[src/rtl/baud_gen_pkg.sv]
// rtl/baud_gen_pkg.sv - shared defaults and limits for the fractional baud generator
package baud_gen_pkg;

    localparam int OVERSAMPLE_DEF = 16;
    localparam int DIV_W_DEF      = 16;
    localparam int FRAC_W_DEF     = 8;
    // Divisors below this are clamped so a tick can never fire every cycle.
    localparam int MIN_DIV        = 2;

endpackage

[src/rtl/baud_frac_acc.sv]
// rtl/baud_frac_acc.sv - fractional phase accumulator; carry-out stretches the next tick period
module baud_frac_acc
    import baud_gen_pkg::*;
#(
    parameter int FRAC_W = FRAC_W_DEF
) (
    input  logic              clk,
    input  logic              rst,
    input  logic              clear_i,
    input  logic              step_i,
    input  logic [FRAC_W-1:0] frac_i,
    output logic              stretch_o
);

    logic [FRAC_W-1:0] acc_q, acc_d;
    logic              stretch_q, stretch_d;

    always_comb begin
        acc_d     = acc_q;
        stretch_d = stretch_q;
        if (clear_i) begin
            acc_d     = '0;
            stretch_d = 1'b0;
        end else if (step_i) begin
            {stretch_d, acc_d} = {1'b0, acc_q} + {1'b0, frac_i};
        end
    end

    always_ff @(posedge clk) begin
        if (rst) begin
            acc_q     <= '0;
            stretch_q <= 1'b0;
        end else begin
            acc_q     <= acc_d;
            stretch_q <= stretch_d;
        end
    end

    assign stretch_o = stretch_q;

endmodule

[src/rtl/baud_gen_frac.sv]
// rtl/baud_gen_frac.sv - oversample/mid/baud tick generator; BAUD_GEN_FRAC_EN adds the fractional divisor
module baud_gen_frac
    import baud_gen_pkg::*;
#(
    parameter int OVERSAMPLE = OVERSAMPLE_DEF,
    parameter int DIV_W      = DIV_W_DEF,
    parameter int FRAC_W     = FRAC_W_DEF
) (
    input  logic              clk,
    input  logic              rst,
    input  logic              enable,
    input  logic              restart,
    input  logic [DIV_W-1:0]  div_int,
    input  logic [FRAC_W-1:0] div_frac,
    output logic              os_tick,
    output logic              mid_tick,
    output logic              baud_tick
);

    localparam int OS_W = $clog2(OVERSAMPLE);

    logic             en_q;
    logic [DIV_W-1:0] eff_int_q;
    logic [DIV_W-1:0] cnt_q, cnt_d;
    logic [OS_W-1:0]  os_cnt_q, os_cnt_d;
    logic             os_tick_q, os_tick_d;
    logic             mid_q, mid_d;
    logic             baud_q, baud_d;
    logic             load;
    logic             terminal;
    logic             stretch;
    logic [DIV_W:0]   p_int;
    logic [DIV_W:0]   last;

    // Shadows reload on restart and on the first enabled cycle; that cycle never counts.
    assign load     = restart | (enable & ~en_q);
    assign p_int    = (eff_int_q < DIV_W'(MIN_DIV)) ? (DIV_W+1)'(MIN_DIV) : {1'b0, eff_int_q};
    assign last     = p_int + (DIV_W+1)'(stretch) - (DIV_W+1)'(1);
    assign terminal = enable & ~load & ({1'b0, cnt_q} == last);

`ifdef BAUD_GEN_FRAC_EN
    logic [FRAC_W-1:0] eff_frac_q;

    always_ff @(posedge clk) begin
        if (rst || load || terminal) begin
            eff_frac_q <= div_frac;
        end
    end

    baud_frac_acc #(
        .FRAC_W (FRAC_W)
    ) u_frac_acc (
        .clk       (clk),
        .rst       (rst),
        .clear_i   (load | ~enable),
        .step_i    (terminal),
        .frac_i    (eff_frac_q),
        .stretch_o (stretch)
    );
`else
    logic unused_frac;
    assign unused_frac = ^div_frac;
    assign stretch     = 1'b0;
`endif

    always_comb begin
        cnt_d     = cnt_q;
        os_cnt_d  = os_cnt_q;
        os_tick_d = 1'b0;
        mid_d     = 1'b0;
        baud_d    = 1'b0;
        if (load || !enable) begin
            cnt_d    = '0;
            os_cnt_d = '0;
        end else if (terminal) begin
            cnt_d     = '0;
            os_cnt_d  = os_cnt_q + OS_W'(1);
            os_tick_d = 1'b1;
            mid_d     = (os_cnt_q == OS_W'(OVERSAMPLE/2 - 1));
            baud_d    = (os_cnt_q == OS_W'(OVERSAMPLE - 1));
        end else begin
            cnt_d = cnt_q + DIV_W'(1);
        end
    end

    always_ff @(posedge clk) begin
        if (rst) begin
            en_q      <= 1'b0;
            eff_int_q <= div_int;
            cnt_q     <= '0;
            os_cnt_q  <= '0;
            os_tick_q <= 1'b0;
            mid_q     <= 1'b0;
            baud_q    <= 1'b0;
        end else begin
            en_q      <= enable;
            if (load || terminal) begin
                eff_int_q <= div_int;
            end
            cnt_q     <= cnt_d;
            os_cnt_q  <= os_cnt_d;
            os_tick_q <= os_tick_d;
            mid_q     <= mid_d;
            baud_q    <= baud_d;
        end
    end

    assign os_tick   = os_tick_q;
    assign mid_tick  = mid_q;
    assign baud_tick = baud_q;

endmodule

[config.mk]
export PLATFORM = ihp-sg13g2
export DESIGN_NAME = baud_gen_frac
export DESIGN_NICKNAME = d
export VERILOG_FILES = /design/src/rtl/baud_gen_pkg.sv /design/src/rtl/baud_frac_acc.sv /design/src/rtl/baud_gen_frac.sv
export SDC_FILE = /design/constraint.sdc
export NUM_CORES = 1
export LEC_CHECK = 0
export ABC_AREA = 1
export BUFFER_PORTS_ARGS = -buffer_cell sg13g2_buf_4
export CORE_ASPECT_RATIO = 0.8
export CORE_MARGIN = 20
export CORE_UTILIZATION = 50
export DETAILED_ROUTE_END_ITERATION = 7
export PLACE_DENSITY = 0.71
export SYNTH_ARGS = -nofsm -noshare
export SYNTH_HDL_FRONTEND = slang
export SYNTH_HIERARCHICAL = 1
export SYNTH_SLANG_ARGS = --single-unit
[constraint.sdc]
create_clock -name clk -period 4.45 [get_ports clk]
set_input_delay 1.1125 -clock clk [delete_from_list [all_inputs] [get_ports clk]]
set_output_delay 1.1125 -clock clk [all_outputs]
set_load 0.01 [all_outputs]
# Word-level counts from Yosys, hierarchy flattened
# Cells that the tools add are included.
[word_totals] regBits=40 elab_cells=32 out_inout_bits=3 inputBits=28
[op_classes] addsub=3 n_reduce_logical=7 order_cmp=1 mux=4 n_bitwise=7 n_eq_ne=3
[op_table] op="16-bit two-way mux" n=3
[op_table] op="16-bit by 17-bit == test with 1-bit output" n=1
[op_table] op="16-bit by 1-bit subtractor with 17-bit output, second input constant" n=1
[op_table] op="16-bit by 1-bit adder with 16-bit output, second input constant" n=1
[op_table] op="16-bit by 2-bit less-than comparator with 1-bit output, second input constant" n=1
[op_table] op="3-bit OR reduction" n=2
[op_table] op="4-bit by 1-bit adder with 4-bit output, second input constant" n=1
[op_table] op="4-bit by 3-bit == test with 1-bit output, second input constant" n=1
[op_table] op="4-bit == test, second input constant" n=1
[op_table] op="1-bit bitwise AND" n=3
[op_table] op="1-bit inverter" n=3
[op_table] op="1-bit logical OR" n=2
[op_table] op="2-bit nonzero test" n=1
[op_table] op="2-bit OR reduction" n=1
[op_table] op="1-bit zero test" n=1
[op_table] op="1-bit two-way mux" n=1
[op_table] op="1-bit bitwise OR" n=1

# Longest topological paths before layout
# Gate-level depths: netlist of run 1.
[logic_depth] word_depth=9 depth_mapped=25

# Worst setup path after synthesis of run 1
# OpenSTA, ideal clock, no wires.
[synth_timing] path_type="input-to-reg" from="input port restart" to="register eff_int_q[10]" arrival_ps=2273 n_path_buf=2 cell_stages=18 slack_ps=2059 required_time_ps=4332 setup_time_ps=118 cell_sequence="nand3b_1 -> a21oi_1 -> nand2_1 -> nor2_1 -> nand2_1 -> nor2_1 -> nand2_1 -> nor2b_1 -> nand2_1 -> nor2b_1 -> nand3_1 -> nor2b_1 -> nand3_1 -> buf_2 -> nand2_2 -> buf_8 -> nand2_2 -> nand2_2"
[synth_via] elab_chain_len=6
[synth_lines] item="from (decl)" line="baud_gen_frac.sv:12" text="input logic restart,"
[synth_lines] item="1-bit bitwise OR (*)" line="baud_gen_frac.sv:36" text="assign load = restart | (enable & ~en_q);"
[synth_lines] item="1-bit inverter" line="baud_gen_frac.sv:39" text="assign terminal = enable & ~load & ({1'b0, cnt_q} == last);"
[synth_lines] item="1-bit bitwise AND (2 in a row)" line="baud_gen_frac.sv:39"
[synth_lines] item="1-bit logical OR (*)" line="baud_gen_frac.sv:97" text="if (load || terminal) begin"
[synth_lines] item="2-bit nonzero test (no line) (*)"
[synth_lines] item="to (signal assigned)" line="baud_gen_frac.sv:89" text="eff_int_q <= div_int;"
[synth_lines] item="to (signal assigned)" line="baud_gen_frac.sv:98" text="eff_int_q <= div_int;"
[synth_lines] item="to (decl)" line="baud_gen_frac.sv:23" text="logic [DIV_W-1:0] eff_int_q;"
# Mark *: on every way between the ends. The rest lies on a longest branch, timed or not.
# A chain may end at the register's enable or synchronous reset.

# Final worst setup path of run 1
[layout_timing] from="input port restart" to="register eff_int_q[2]"
# The elaborated chain is that of the path after synthesis.

==> results.cfg, run 1 <==
[floorplanning]
start_util = 0.538
core_area_um2 = 8380
nWellTaps = 0
die-area_um2 = 18300
num_rows = 21
die_y_um = 125
io_pins = 31
fp.dieW_um = 146

[global_routing]
grt_util_all_layers = 0.0558
grt.metal4_usage = 0
grt_max_degree = 9
gr-usage-metal3 = 0.0961
grt_pass1_wl_um = 11600
overflow = 0
metal2_usage = 0.131
grt_pass1_vias = 2100
antenna_found_initial = 0
grt_busiest_layer = Metal2

[logic_synthesis]
yosysSeqAreaShare = 0.434
synth-seq-cells = 40
synth_area_leaders = dfrbpq_1, nand2_1, nand3_1
yosys_warnings = 3
netlist_instances = 331
synth_top_cell_area_share = 0.434
synth.distinct_cells = 21
avgSynthCellArea_um2 = 13.6
synth_largest_area_cell = dfrbpq_1
syn_area_um2 = 4510

[status]
status = finished clean

[timing]
worst_pin_slew_ns = 0.306
final_max_slew_viol_count = 0
skew_ns = 0.00591
drv_fanout = 0
max_freq_mhz = 347
finalCritPeriodShare = 0.647
setup-violations-final = 0
totalNegativeSetupSlack_ns = 0
max_slew_margin = 0.878
rsz0062_at_grt = false
period_needed_ns = 2.88
finalHoldViolations = 0

[setup_path]
timing.rr.start = eff_int_q[15]
end_kind = flop
regToRegSetupSlack_ns = 1.60
setup.worst_path.start = restart
crit_required_ns = 4.56
crit_fanout = 8
path_class = in -> reg
startpoint_type = input pin
arrival_ns = 2.99

[placement]
dpl.hpwl_um = 5570
port_buffers = 22
gp_congestion = 0.503
postPlaceCellArea_um2 = 5100

[clocking]
cts_made_buffers = 9
cts_setup_buffers = 0
cts_tree = done
cts.sinks = 40
insertion_delay_ns = 0.23
path_clk_slew_ns = 0.04
cts-root-buf = buf_4
htree_levels = 3
clockBufferDepth = 2
cts_hold_buf = 0
post_cts_resized = 0

[cells_and_area]
area_growth_pct = 15.9
drive_above_1_share = 0.173
final_net_count = 434
final_cell_mix = nand2_1, nor2_1, dfrbpq_1, tiehi, inv_1
final_util = 0.624
stdcell_area_um2 = 5230
nFillCells = 461
diodes = 0
final_common_cell = nand2_1

[power]
powerDensity_nw_per_um2 = 137
p_leak_nw = 219
vdd_drop_max_mv = 2.41

[route]
drt_iter0_markers = 54
firstDrtPassIters = 4
drc_errors = 0
via_count = 2032
drt_wl_total_um = 6800
routedWlPerCell_um = 16.8
ant_nets = 0
viasPerCell = 5.03

[min_path]
hold_class = reg -> reg
worstHoldStart = os_cnt_q[3]

[run]
drv_cap = 0
synthesized netlist by cell type:
cell and instances:
nand2_1 83, nor2_1 42, dfrbpq_1 40, inv_1 38, nand3_1 36, nand2_2 23, xnor2_1 14, nor3_2 12
nor3_1 9, nand4_1 8, nor2b_1 6, nor2_2 4, buf_2 3, xor2_1 3, buf_8 2, nand3b_1 2
o21ai_1 2, a21oi_1 1, and2_1 1, buf_1 1, tiehi 1
worst max-delay path: stages:
cell and delay [ns]:
buf_4 0.06, nand3b_1 0.16, a21oi_1 0.11, nand2_1 0.07, nor2_1 0.06, nand2_1 0.05, nor2_1 0.06, nand2_1 0.07
nor2b_1 0.06, nand2_1 0.05, nor2b_1 0.06, nand3_1 0.13, nor2b_1 0.08, nand3_1 0.22, buf_1 0.21, buf_1 0.15
buf_1 0.15, nand3_1 0.07, nand2_1 0.05
power breakdown:
group          switching, mW  internal (mW)
combinational         0.0321         0.0261
sequential           0.00956          0.495
clock                 0.0763         0.0740
total                  0.118          0.596
path summary, 6_finish.rpt:
| kind | endpoint | depth (start not counted) |
|---|---|---|
| hold reg to reg | mid_tick | 1 |
| hold / removal | mid_tick | 1 |
| setup reg to reg | eff_int_q[2] | 20 |
| setup / recovery | eff_int_q[2] | 19 |
layout make-up:
type	count	area [µm²]	area share
clock buffer	9	131	0.0250
inverter	38	207	0.0396
multi-input combinational	246	2260	0.431
sequential	40	1960	0.375
tie	40	290	0.0555
timing repair buffer	31	385	0.0736
sequential cells by signal, summed over array words and instances, names as in the netlist:
register   count
cnt_q         16
eff_int_q     16
os_cnt_q       4
baud_tick      1
en_q           1
mid_tick       1
os_tick        1
per-layer routing:
layer   routed length [µm]  part of all wire
Metal4                  57            0.0084
Metal5                   0                 0
Metal3                3230              0.47
Metal2                3520              0.52
through the flow:
step,hold slack [ns],instances,power [mW],setup slack [ns]
6_report,0.279,404,0.714,1.57
2_1_floorplan,0.250,370,0.549,2.06
3_5_place_dp,0.276,395,0.568,1.34
4_1_cts,0.288,404,0.719,1.58
5_1_grt,0.300,404,0.740,1.28
3_3_place_gp,0.275,395,0.566,1.36
cell families after synthesis:
family / share of synthesized area
XOR/XNOR: 0.0547
buffers and inverters: 0.0640
flip-flops: 0.434
AND/OR/NAND/NOR: 0.439
AO/OA/AOI/OAI: 0.00603
other: 0.00161
Note: power is estimated with default switching activity, not from simulation.
==> inputs of run 2 (changes only) <==
PLACE_DENSITY = 0.74   (was 0.71)
clock period = 2.35 ns   (was 4.45 ns; I/O delays follow)
==> run 2 against run 1 <==
- critical path depth grew 3
- wire length grew 10%
- worst setup slack lost 1.4 ns
- flip-flop and latch count is the same
- clock power grew 92%
- sequential share of layout area shrank 2.4 points
- combinational power grew 140%
- utilization grew 4.5 points
- clock skew grew 0.0038 ns
==> results.cfg, run 2 (synthesis results as in run 1) <==
[status]
status = finished clean

[setup_path]
timing.rr.start = eff_int_q[10]
cpMostUsedCell = nand2_1
startpoint_type = flop
slowest_delay_ns = 0.22
crit_fanout = 7
arrival_ns = 2.26
path_class = reg -> reg
end_kind = flop
cp_slowest_cell = dfrbpq_2
crit_required_ns = 2.46
setup.worst_path.start = eff_int_q[10]
worstPathCellList = nor2_2 > nand2_1 > nor2_2 > nand2_2 > nand4_1 > nor3_2 > nand3_1 > nor2_1 > nand3_1 > buf_1 > nand2_1 > nand2_1 > nand2_1 > nor2b_2 > nand3_1 > nor2b_1 > nand3_1 > buf_4 > nand2_2 > buf_2 > nand2_1 > nand2_1

[min_path]
worstHoldStart = os_cnt_q[3]
hold_class = reg -> reg

[clocking]
clockBufferDepth = 2
cts_made_buffers = 9
insertion_delay_ns = 0.23
htree_levels = 3
cts.sinks = 40
path_clk_slew_ns = 0.04
cts-root-buf = buf_4
cts_tree = done

[global_routing]
grt_util_all_layers = 0.0574
antenna_found_initial = 0
grt_max_degree = 9
grt_pass1_vias = 2165
grt_pass1_wl_um = 11800
overflow = 0

[cells_and_area]
stdcell_area_um2 = 5610
final_net_count = 467
drive_above_1_share = 0.220
stdcell_count = 437
seqCellArea_um2 = 1970
layout_top_registers = cnt_q (16), eff_int_q (16), os_cnt_q (4)
final_util = 0.669
nFillCells = 465
diodes = 0
final_common_cell = nand2_1
multiInputGateArea_um2 = 2300
final_cell_mix = nand2_1, tiehi, inv_1
area_growth_pct = 24.3

[route]
drt_wl_total_um = 7480
wl_metal2_um = 3790
wl_metal3_um = 3570
drc_errors = 0
firstDrtPassIters = 4
wl_metal4_um = 130
viasPerCell = 4.94
ant_nets = 0
routedWlPerCell_um = 17.1
drt_iter0_markers = 74
via_count = 2159

[timing]
final_max_slew_viol_count = 0
finalCritPeriodShare = 0.918
max_slew_margin = 0.865
totalNegativeSetupSlack_ns = 0
period_needed_ns = 2.16
skew_ns = 0.00975
setup-violations-final = 0
fin_ws_ns = 0.193
max_freq_mhz = 464
drv_fanout = 0
rsz0062_at_grt = true
finalHoldViolations = 0
worst_pin_slew_ns = 0.339

[floorplanning]
core_area_um2 = 8380
fp.dieW_um = 146
die_y_um = 125
nWellTaps = 0
die-area_um2 = 18300
start_util = 0.538
io_pins = 31
num_rows = 21

[run]
drv_cap = 0

[placement]
port_buffers = 22
gp_congestion = 0.511
dpl.hpwl_um = 5870
place_ws_ns = 0.0591
dp_cells = 410
postPlaceCellArea_um2 = 5240

[power]
vdd_drop_max_mv = 3.17
p_leak_nw = 195
powerDensity_nw_per_um2 = 246
## run 2: layout make-up
type | count | area share
multi-input cells | 246 | 0.411
tie cells | 40 | 0.0518
flip-flops and latches | 40 | 0.351
repair buffers | 64 | 0.127
inverters | 38 | 0.0369
clock buffers | 9 | 0.0233
## run 2: what timing repair did
action / 4_1_cts / 5_1_grt
hold buffers: 0 / 0
setup endpoints to repair: 0 / 39
resized for setup: 0 / 24
setup buffers: 0 / 19
## run 2: worst paths after layout
kind / slack, ns / endpoint / cells past startpoint
worst min-delay path: 0.28 / mid_tick / 1
worst min register to register: 0.28 / mid_tick / 1
worst max register to register: 0.19 / eff_int_q[0] / 22
worst max-delay path: 0.19 / eff_int_q[0] / 22
## run 2: power breakdown
group	internal [mW]	total (mW)	switching, mW
Clock	0.140	0.290	0.150
Combinational	0.0621	0.139	0.0767
Sequential	0.940	0.950	0.00979
## run 2: layer usage
layer | up-vias | part of all wire | global-route usage
Metal1 | 1251 | - | -
Metal2 | 886 | 0.51 | 0.125
Metal3 | 22 | 0.48 | 0.106
Metal4 | 0 | 0.017 | 0
Metal5 | - | 0 | 0
## run 2: worst max-delay path, delay by kind of cell, from the launching register on
kind | cells | cell delay (ns)
flops | 1 | 0.22
buf+inv | 3 | 0.33
simple gates | 19 | 1.48
## run 2: metrics by stage
step / total power [mW] / hold WS [ns]
after detailed placement: 1.08 / 0.267
after global placement: 1.08 / 0.260
after floorplan: 1.04 / 0.250
after global routing: 1.43 / 0.291
after CTS: 1.37 / 0.279
final: 1.38 / 0.276
==> inputs of run 3 (changes only) <==
CORE_ASPECT_RATIO = 1.75   (was 0.8)
SYNTH_HIERARCHICAL = unset   (was 1)
==> run 3 against run 2 <==
- die area rose by 1.4%
- register-to-register slack worse by 0.07 ns
- wire length is 2.6% higher
- maximum frequency decreased by 3.0%
- synthesized cell count did not move
- sequential power barely moved
- clock power about the same
- hold slack got worse by 0.0013 ns
- count of clock-buffer cells in the layout unchanged
- critical path depth is 2 lower
==> results.cfg, run 3 <==
[route]
drt_wl_total_um = 7680
viasPerCell = 4.98
drt_iter0_markers = 106
ant_nets = 0
firstDrtPassIters = 4
routedWlPerCell_um = 17.4
drc_errors = 0
via_count = 2197

[logic_synthesis]
yosys_warnings = 1
synth_largest_area_cell = dfrbpq_1
synth-seq-cells = 40
yosysSeqAreaShare = 0.434
synth_top_cell_area_share = 0.434
avgSynthCellArea_um2 = 13.6
netlist_instances = 331
synth_area_leaders = dfrbpq_1, nand2_1, nand3_1
ys_top_cells_by_count = nand2_1, nor2_1, dfrbpq_1
synth.distinct_cells = 21
yosysMostFrequentCell = nand2_1
syn_area_um2 = 4510
synth_ff_type = dfrbpq_1

[global_routing]
antenna_found_initial = 0
grt_pass1_vias = 2085
grt_pass1_wl_um = 12100
grt_max_degree = 9
overflow = 0
grt_util_all_layers = 0.0596

[clocking]
cts_made_buffers = 9
insertion_delay_ns = 0.22
cts.sinks = 40
path_clk_slew_ns = 0.04
cts-root-buf = buf_4
cts_tree = done
htree_levels = 3
cts_hold_buf = 0
clockBufferDepth = 2

[cells_and_area]
final_util = 0.659
final_common_cell = nand2_1
final_net_count = 471
seqCellArea_um2 = 1980
nFillCells = 471
diodes = 0
final_cell_mix = nand2_1, nand2_2, tiehi
drive_above_1_share = 0.270
layout_top_registers = cnt_q (16), eff_int_q (16), os_cnt_q (4)
area_growth_pct = 26.3
multiInputGateArea_um2 = 2340

[power]
vdd_drop_max_mv = 3.85
powerDensity_nw_per_um2 = 244
p_leak_nw = 209

[placement]
port_buffers = 22
dpl.hpwl_um = 6050
gp_congestion = 0.471

[floorplanning]
start_util = 0.521
nWellTaps = 0
die-area_um2 = 18500
die_y_um = 166
num_rows = 32
io_pins = 31
core_area_um2 = 8650
fp.dieW_um = 112

[run]
drv_cap = 0

[min_path]
hold_class = reg -> reg
min_to = mid_tick
whs_path_depth = 1
worstHoldStart = os_cnt_q[3]

[setup_path]
startpoint_type = flop
crit_required_ns = 2.46
end_kind = flop
timing.rr.start = eff_int_q[8]
crit_fanout = 7
path_class = reg -> reg
r2r_end = eff_int_q[9]
regToRegSetupSlack_ns = 0.13
r2r_cells = 20
arrival_ns = 2.33

[timing]
max_freq_mhz = 450
drv_fanout = 0
worst_pin_slew_ns = 0.307
skew_ns = 0.00459
finalCritPeriodShare = 0.946
setup-violations-final = 0
max_slew_margin = 0.877
rsz0062_at_grt = true
final_max_slew_viol_count = 0
hold_ws_ns = 0.275
finalHoldViolations = 0
period_needed_ns = 2.22

[status]
status = finished clean
run 3: cell count changes in the layout (fill, tap and decap cells not counted), sizes merged:
cell / delta
buf: +4
run 3: cell type report:
type | instances | area share
multi-input cells | 246 | 0.411
flip-flops and latches | 40 | 0.347
repair buffers | 68 | 0.131
tie cells | 40 | 0.0510
inverters | 38 | 0.0369
clock buffers | 9 | 0.0229
run 3: worst max-delay path by stage:
stage	startpoint	endpoint	slack (ns)	depth (start not counted)
4_1_cts	eff_int_q[4]	cnt_q[3]	0.01	20
5_1_grt	eff_int_q[3]	eff_int_q[1]	-0.08	21
3_3_place_gp	eff_int_q[4]	cnt_q[3]	0.11	20
2_1_floorplan	eff_int_q[3]	eff_int_q[10]	0.31	20
3_5_place_dp	eff_int_q[4]	cnt_q[3]	0.07	20
6_report	eff_int_q[8]	eff_int_q[9]	0.13	20
run 3: kinds of logic (layout without fill, tap and decap cells):
group                  Yosys count  after routing  share of synthesized area
AND/OR/NAND/NOR                226            226                      0.439
buffers and inverters           44            115                     0.0640
flip-flops                      40             40                      0.434
XOR/XNOR                        17             17                     0.0547
AO/OA/AOI/OAI                    3              3                    0.00603
other                            1             40                    0.00161
run 3: what timing repair did:
item / CTS / global route
setup endpoints to repair: 0 / 39
hold endpoints to repair: 0 / 0
setup buffers: 0 / 18
gates resized for setup: 0 / 50
run 3: per-stage QoR:
step	TNS (ns)	worst slack, ns	total power [mW]	cells	area [µm²]
final	0	0.127	1.39	441	5700
after global routing	-1.30	-0.0753	1.45	441	5700
after CTS	0	0.0104	1.38	423	5380
after detailed placement	0	0.0651	1.09	414	5250
after global placement	0	0.111	1.08	414	5250
after floorplan	0	0.314	1.04	370	4790
run 3: worst max-delay path, stage by stage (launching register included):
cell      delay, ns
dfrbpq_2       0.20
nor2_1         0.05
nand2_2        0.04
nor2_2         0.03
nand2_2        0.04
nand4_1        0.16
nor3_2         0.15
nand4_1        0.13
buf_2          0.12
nor3_2         0.14
nand2_1        0.11
nand2_1        0.07
xnor2_1        0.12
nand3_1        0.16
nor2b_1        0.08
nand3_1        0.11
buf_4          0.12
nand2_2        0.08
buf_8          0.11
nand2_2        0.05
nand2_2        0.03
run 3: report_power, final:
part           switching [mW]  internal (mW)  total [mW]
Combinational          0.0803         0.0658       0.146
Clock                   0.148          0.140       0.288
Sequential             0.0102          0.943       0.953
run 3: metal layers:
layer | wire length (µm) | share of wire | vias up | track usage
Metal1 | - | - | 1263 | -
Metal2 | 5010 | 0.65 | 890 | 0.187
Metal3 | 2320 | 0.30 | 40 | 0.0652
Metal4 | 299 | 0.039 | 4 | 0.00127
Metal5 | 51 | 0.0066 | - | 0
